[config.mk]
export PLATFORM = asap7
export DESIGN_NAME = boot_loader
export DESIGN_NICKNAME = d
export VERILOG_FILES = /design/src/rtl/boot_loader_pkg.sv /design/src/rtl/boot_loader_word_assembler.sv /design/src/rtl/boot_loader.sv
export SDC_FILE = /design/constraint.sdc
export NUM_CORES = 1
export LEC_CHECK = 0
export BUFFER_PORTS_ARGS = -buffer_cell BUFx2_ASAP7_75t_R
export CORE_ASPECT_RATIO = 1.2
export CORE_MARGIN = 2
export CORE_UTILIZATION = 39
export CORNER = BC
export CTS_CLUSTER_DIAMETER = 25
export CTS_CLUSTER_SIZE = 25
export DETAILED_ROUTE_END_ITERATION = 8
export PLACE_DENSITY = 0.63
export SLEW_MARGIN = 5
export SYNTH_ARGS = -nofsm -noshare
export SYNTH_HDL_FRONTEND = slang
export SYNTH_SLANG_ARGS = --single-unit
[constraint.sdc]
# times in ps, capacitances in fF
create_clock -name clk -period 280 [get_ports clk]
set_input_delay 28 -clock clk [delete_from_list [all_inputs] [get_ports clk]]
set_output_delay 28 -clock clk [all_outputs]
set_load 2 [all_outputs]
[src/rtl/boot_loader_pkg.sv]
// Shared definitions for the byte-serial program loader: framing constants and FSM states.
package boot_loader_pkg;

    // Width of the big-endian word-count header; fixed by the frame format.
    localparam int unsigned CNT_WIDTH = 16;

    // Bytes per instruction word.
    localparam int unsigned WORD_BYTES = 4;

    typedef enum logic [2:0] {
        StCntHi = 3'd0,
        StCntLo = 3'd1,
        StData  = 3'd2,
        StCsum  = 3'd3,
        StRun   = 3'd4,
        StError = 3'd5
    } state_e;

endpackage

[src/rtl/boot_loader_word_assembler.sv]
// Assembles big-endian 32-bit words from data bytes and keeps the running XOR checksum.
module boot_loader_word_assembler
    import boot_loader_pkg::*;
(
    input  logic        i_clk,
    input  logic        i_rst,
    input  logic        i_valid,
    input  logic [7:0]  i_byte,
    output logic        o_word_done,
    output logic [31:0] o_word,
    output logic [7:0]  o_csum
);

    // Only the first three bytes of a word need storing; the fourth is taken straight
    // from i_byte so the complete word is available in the cycle of its last handshake.
    logic [23:0] r_shift;
    logic [1:0]  r_byte_idx;
    logic [7:0]  r_csum;

    // Shift each data byte in MSB-first, advance the byte position and fold into the checksum
    always_ff @(posedge i_clk) begin
        if (i_rst) begin
            r_shift    <= '0;
            r_byte_idx <= '0;
            r_csum     <= '0;
        end else if (i_valid) begin
            r_shift    <= {r_shift[15:0], i_byte};
            r_byte_idx <= r_byte_idx + 2'd1;
            r_csum     <= r_csum ^ i_byte;
        end
    end

    assign o_word_done = i_valid && (r_byte_idx == 2'(WORD_BYTES - 1));
    assign o_word      = {r_shift, i_byte};
    assign o_csum      = r_csum;

endmodule

[src/rtl/boot_loader.sv]
// Framed program loader: writes a byte-streamed image into instruction memory, then releases
// the core from reset once the trailing XOR checksum matches.
module boot_loader
    import boot_loader_pkg::*;
#(
    parameter int unsigned MAX_WORDS = 256
) (
    input  logic        clk,
    input  logic        nrst,
    input  logic        rx_valid,
    input  logic [7:0]  rx_data,
    output logic        rx_ready,
    output logic        imem_we,
    output logic [31:0] imem_addr,
    output logic [31:0] imem_wdata,
    output logic        cpu_nrst,
    output logic        done,
    output logic        err
);

    localparam int unsigned IDX_W = $clog2(MAX_WORDS + 1);

    state_e               r_state;
    logic [CNT_WIDTH-1:0] r_count;
    logic [IDX_W-1:0]     r_word_idx;
    logic                 r_rx_ready;
    logic                 r_imem_we;
    logic [31:0]          r_imem_addr;
    logic [31:0]          r_imem_wdata;
    logic                 r_cpu_nrst;
    logic                 r_done;
    logic                 r_err;

    logic                 w_xfer;
    logic                 w_asm_valid;
    logic                 w_word_done;
    logic [31:0]          w_word;
    logic [7:0]           w_csum;
    logic [CNT_WIDTH-1:0] w_count_next;
    logic                 w_last_word;

    assign w_xfer       = rx_valid && r_rx_ready;
    assign w_asm_valid  = w_xfer && (r_state == StData);
    assign w_count_next = {r_count[CNT_WIDTH-1:8], rx_data};
    assign w_last_word  = ((32'(r_word_idx) + 32'd1) == 32'(r_count));

    boot_loader_word_assembler u_word_asm (
        .i_clk       (clk),
        .i_rst       (nrst),
        .i_valid     (w_asm_valid),
        .i_byte      (rx_data),
        .o_word_done (w_word_done),
        .o_word      (w_word),
        .o_csum      (w_csum)
    );

    // Frame FSM with registered handshake, write-port and core-reset outputs
    always_ff @(posedge clk) begin
        if (nrst) begin
            r_state      <= StCntHi;
            r_count      <= '0;
            r_word_idx   <= '0;
            r_rx_ready   <= 1'b1;
            r_imem_we    <= 1'b0;
            r_imem_addr  <= '0;
            r_imem_wdata <= '0;
            r_cpu_nrst   <= 1'b0;
            r_done       <= 1'b0;
            r_err        <= 1'b0;
        end else begin
            r_imem_we <= 1'b0;
            case (r_state)
                StCntHi: begin
                    if (w_xfer) begin
                        r_count[CNT_WIDTH-1:8] <= rx_data;
                        r_state                <= StCntLo;
                    end
                end
                StCntLo: begin
                    if (w_xfer) begin
                        r_count[7:0] <= rx_data;
                        r_word_idx   <= '0;
                        if (32'(w_count_next) > MAX_WORDS) begin
                            r_state    <= StError;
                            r_rx_ready <= 1'b0;
                            r_err      <= 1'b1;
                        end else if (w_count_next == '0) begin
                            r_state <= StCsum;
                        end else begin
                            r_state <= StData;
                        end
                    end
                end
                StData: begin
                    if (w_word_done) begin
                        r_imem_we    <= 1'b1;
                        r_imem_addr  <= 32'({r_word_idx, 2'b00});
                        r_imem_wdata <= w_word;
                        r_word_idx   <= r_word_idx + IDX_W'(1);
                        if (w_last_word) begin
                            r_state <= StCsum;
                        end
                    end
                end
                StCsum: begin
                    if (w_xfer) begin
                        r_rx_ready <= 1'b0;
                        if (rx_data == w_csum) begin
                            r_state    <= StRun;
                            r_cpu_nrst <= 1'b1;
                            r_done     <= 1'b1;
                        end else begin
                            r_state <= StError;
                            r_err   <= 1'b1;
                        end
                    end
                end
                StRun: begin
                    r_rx_ready <= 1'b0;
                end
                StError: begin
                    r_rx_ready <= 1'b0;
                end
                default: begin
                    // Unreachable encodings fail safe: hold the core in reset and flag an error.
                    r_state    <= StError;
                    r_rx_ready <= 1'b0;
                    r_cpu_nrst <= 1'b0;
                    r_err      <= 1'b1;
                end
            endcase
        end
    end

    assign rx_ready   = r_rx_ready;
    assign imem_we    = r_imem_we;
    assign imem_addr  = r_imem_addr;
    assign imem_wdata = r_imem_wdata;
    assign cpu_nrst   = r_cpu_nrst;
    assign done       = r_done;
    assign err        = r_err;

endmodule

==> run_results.csv <==
group,metric,value,unit
setup_path,crit_fanout,6,
cts,cts-resized-gates,0,
synthesis,synth_area_leaders,"DFFHQNx1 43%, OA211x2 12%, NAND2x1 9.6%, BUFx2 5.7%, INVx1 4.5%",
final_layout,drive_gt1_share,39.29,%
final_layout,nNetsFinal,622,
detailed_routing,routed_wl,1474,um
power_and_ir_drop,power_leakage,0.05521,uW
sta,worst_pin_slew,94.94,ps
cts,clk_latency,51,ps
synthesis,synth_area_per_cell,0.1293,um2
place,pre_cts_ws,29.01,ps
synthesis,synth_cell_types,35,
power_and_ir_drop,swShare,27.56,%
global_route,grt_max_degree,45,
global_route,grt-ovfl-total,0,
global_route,grt_first_pass_wirelength,2299,um
worst_hold_path,whs_endpoint,"r_count[14]",
floorplan,rows,55,
synthesis,synthCells,569,
synthesis,synth_area_leader_cell,"DFFHQNx1",
final_layout,seq_area,31.49,um2
detailed_routing,wl_per_cell,2.030,um
global_route,grt_most_used_layer,"M3",
place,placed_area,78.75,um2
job,drv_cap,0,
sta,finalHoldViolCount,0,
global_route,grt_pass1_vias,4434,
cts,cts.sinks,108,
setup_path,worstReg2RegEnd,"err",
detailed_routing,initialDrtViolationCount,110,
setup_path,cp-end-kind,"flip-flop",
final_layout,syn_to_final_growth,9.947,%
place,port_buffers,56,
worst_hold_path,min_path_type,"in2reg",
sta,setup_viol,0,
sta,timing.slew.headroom,70.33,%
detailed_routing,dr_total_vias,4742,
sta,slew_violations,0,
power_and_ir_drop,irDropWorstVdd,0.005515,V
final_layout,final_cell_mix,"108 x DFFHQNx1, 81 x NAND2x1, 76 x INVx1, 73 x OA211x2, 56 x BUFx2",
detailed_routing,final_antenna_net_count,0,
floorplan,core,185.2,um2
synthesis,ys_seq_elements,108,
final_layout,fillers,937,
power_and_ir_drop,power_frac_comb,13.1,%
floorplan,ios,80,
sta,fin_setup_tns,0,ps
synthesis,ys_async_sr_fraction,0,%
cts,numCtsBuffers,9,
global_route,use_m3,12.36,%
place,gp_congestion,0.5426,
final_layout,mostFrequentLayoutCell,"DFFHQNx1",
place,hpwlAfterDp,1087,um
cts,clockRootBuffer,"BUFx4",
worst_hold_path,worstHoldPathCells,2,
setup_path,r2r_cells,7,
sta,fin_crit_sh,92.15,%
floorplan,dieArea,315.0,um2
synthesis,synth_ff_type,"DFFHQNx1",
cts,cts_tree,"done",
global_route,track_usage,5.601,%
synthesis,yosys.area.top_type_share,42.80,%
setup_path,critPathLaunchType,"flip-flop",
cts,clockBufferDepth,2,
detailed_routing,viasPerCell,6.532,
sta,max_freq,3876,MHz
floorplan,start_util,39.72,%
cts,cts_max_level,3,
synthesis,ys_warn_count,1,
floorplan,chipWidth,16.54,um
floorplan,die_h,19.05,um
run_status,status,"finished clean",
power_and_ir_drop,seqPwrFrac,55.3,%
worst_hold_path,hp-start,"rx_data[6]",
global_route,m2_usage,11.13,%
cts,hold_buffers,0,
cts,clk_pin_slew_worst_paths,24,ps
power_and_ir_drop,clockPowerShare,31.6,%
sta,fin_skew,4.338,ps
setup_path,rrSetupSlack,22,ps
global_route,grtUsagem4,1.689,%
power_and_ir_drop,p_int,824.1,uW
sta,grt_setup_unrepaired,"false",
final_layout,final_area,80.90,um2
setup_path,r2r-start,"r_word_idx[3]",
setup_path,critical_path_class,"reg2reg",
synthesis,seq_area_frac_synth,42.80,%
power_and_ir_drop,p_per_area,14060,mW/mm2
cts,cts_setup_buffers,0,
final_layout,n_antenna_cell,0,
final_layout,multi_input_area,34.35,um2
detailed_routing,drc,0,
detailed_routing,dr.pass1.iters,4,
power_and_ir_drop,power.switching,313.5,uW
setup_path,cp_data_arrival_time,297,ps
setup_path,critPathRequiredTime,319,ps
sta,min_period,258.0,ps
sta,fin_ws,21.99,ps
synthesis,syn_area,73.59,um2
-- cell type report --
type / count / share of cell area [%]
Clock inverter: 5 / 0.8470
Tie cell: 23 / 1.243
Inverter: 76 / 4.109
Sequential cell: 108 / 38.93
Clock buffer: 11 / 1.820
Timing Repair Buffer: 70 / 6.632
Multi-Input combinational cell: 323 / 42.46
Tap cell: 110 / 3.965
-- Yosys cell counts (3+ instances only) --
library cell / instances
AOI21x1: 7
OR5x1: 3
NOR2x1: 16
OA21x2: 28
DFFHQNx1: 108
OAI21x1: 5
AND5x1: 3
AND4x1: 4
AND2x2: 12
XNOR2x2: 8
AND3x1: 7
XOR2x2: 17
OR3x1: 14
OA211x2: 73
BUFx2: 58
OR2x2: 10
AO21x1: 14
NAND2x1: 81
INVx1: 76
OR4x1: 6
-- critical path, cell delays in order, from the launching register on --
cell      delay (ps)
DFFHQNx1          50
OR5x1             39
OR3x2             34
OR5x1             34
OA211x2           30
OA31x2            24
OR3x1             24
AOI21x1            9
-- per-layer routing --
| layer | wire length [um] | vias to the layer above |
|---|---|---|
| M7 | 0 | - |
| M6 | 0 | 0 |
| M5 | 47 | 0 |
| M4 | 117 | 64 |
| M3 | 768 | 236 |
| M2 | 542 | 2523 |
| M1 | - | 1919 |
-- flip-flops by register name, summed over array words and instances, names as in the netlist --
| name | flops |
|---|---|
| imem_wdata | 32 |
| u_word_asm.r_shift | 24 |
| r_count | 16 |
| imem_addr | 9 |
| r_word_idx | 9 |
| u_word_asm.o_csum | 8 |
| r_state | 3 |
| u_word_asm.r_byte_idx | 2 |
| cpu_nrst | 1 |
| done | 1 |
| err | 1 |
| imem_we | 1 |
| rx_ready | 1 |
-- how the worst max path moves through the flow --
stage                  startpoint   to
floorplan           r_word_idx[1]  err
global placement    r_word_idx[3]  err
detailed placement  r_word_idx[3]  err
CTS                 r_word_idx[3]  err
global route        r_word_idx[3]  err
finish              r_word_idx[3]  err
-- through the flow --
stage	hold slack (ps)	instances	utilization [%]	total power [uW]
floorplan	35.34	591	-	787.3
global placement	37.61	710	42.51	799.5
detailed placement	36.44	710	42.51	800.1
CTS	2.871	726	43.68	1141
global route	1.016	726	43.68	1166
finish	3.288	726	43.68	1138
-- cell families after synthesis --
family / Yosys count / synth area share (%)
other: 1 / 0.05944
and+or+nand+nor: 163 / 20.23
DFF: 108 / 42.80
buffers and inverters: 137 / 10.70
xor gates and xnor gates: 25 / 5.449
AOI/OAI and AO/OA: 135 / 20.76
-- power groups by stage --
stage / Combinational (uW) / Clock, uW / Sequential, uW
floorplan: 140 / 0 / 647
finish: 149 / 360 / 629
global route: 156 / 380 / 630
CTS: 149 / 363 / 628
global placement: 147 / 0 / 652
detailed placement: 148 / 0 / 652
Note: power is estimated with default switching activity, not from simulation.
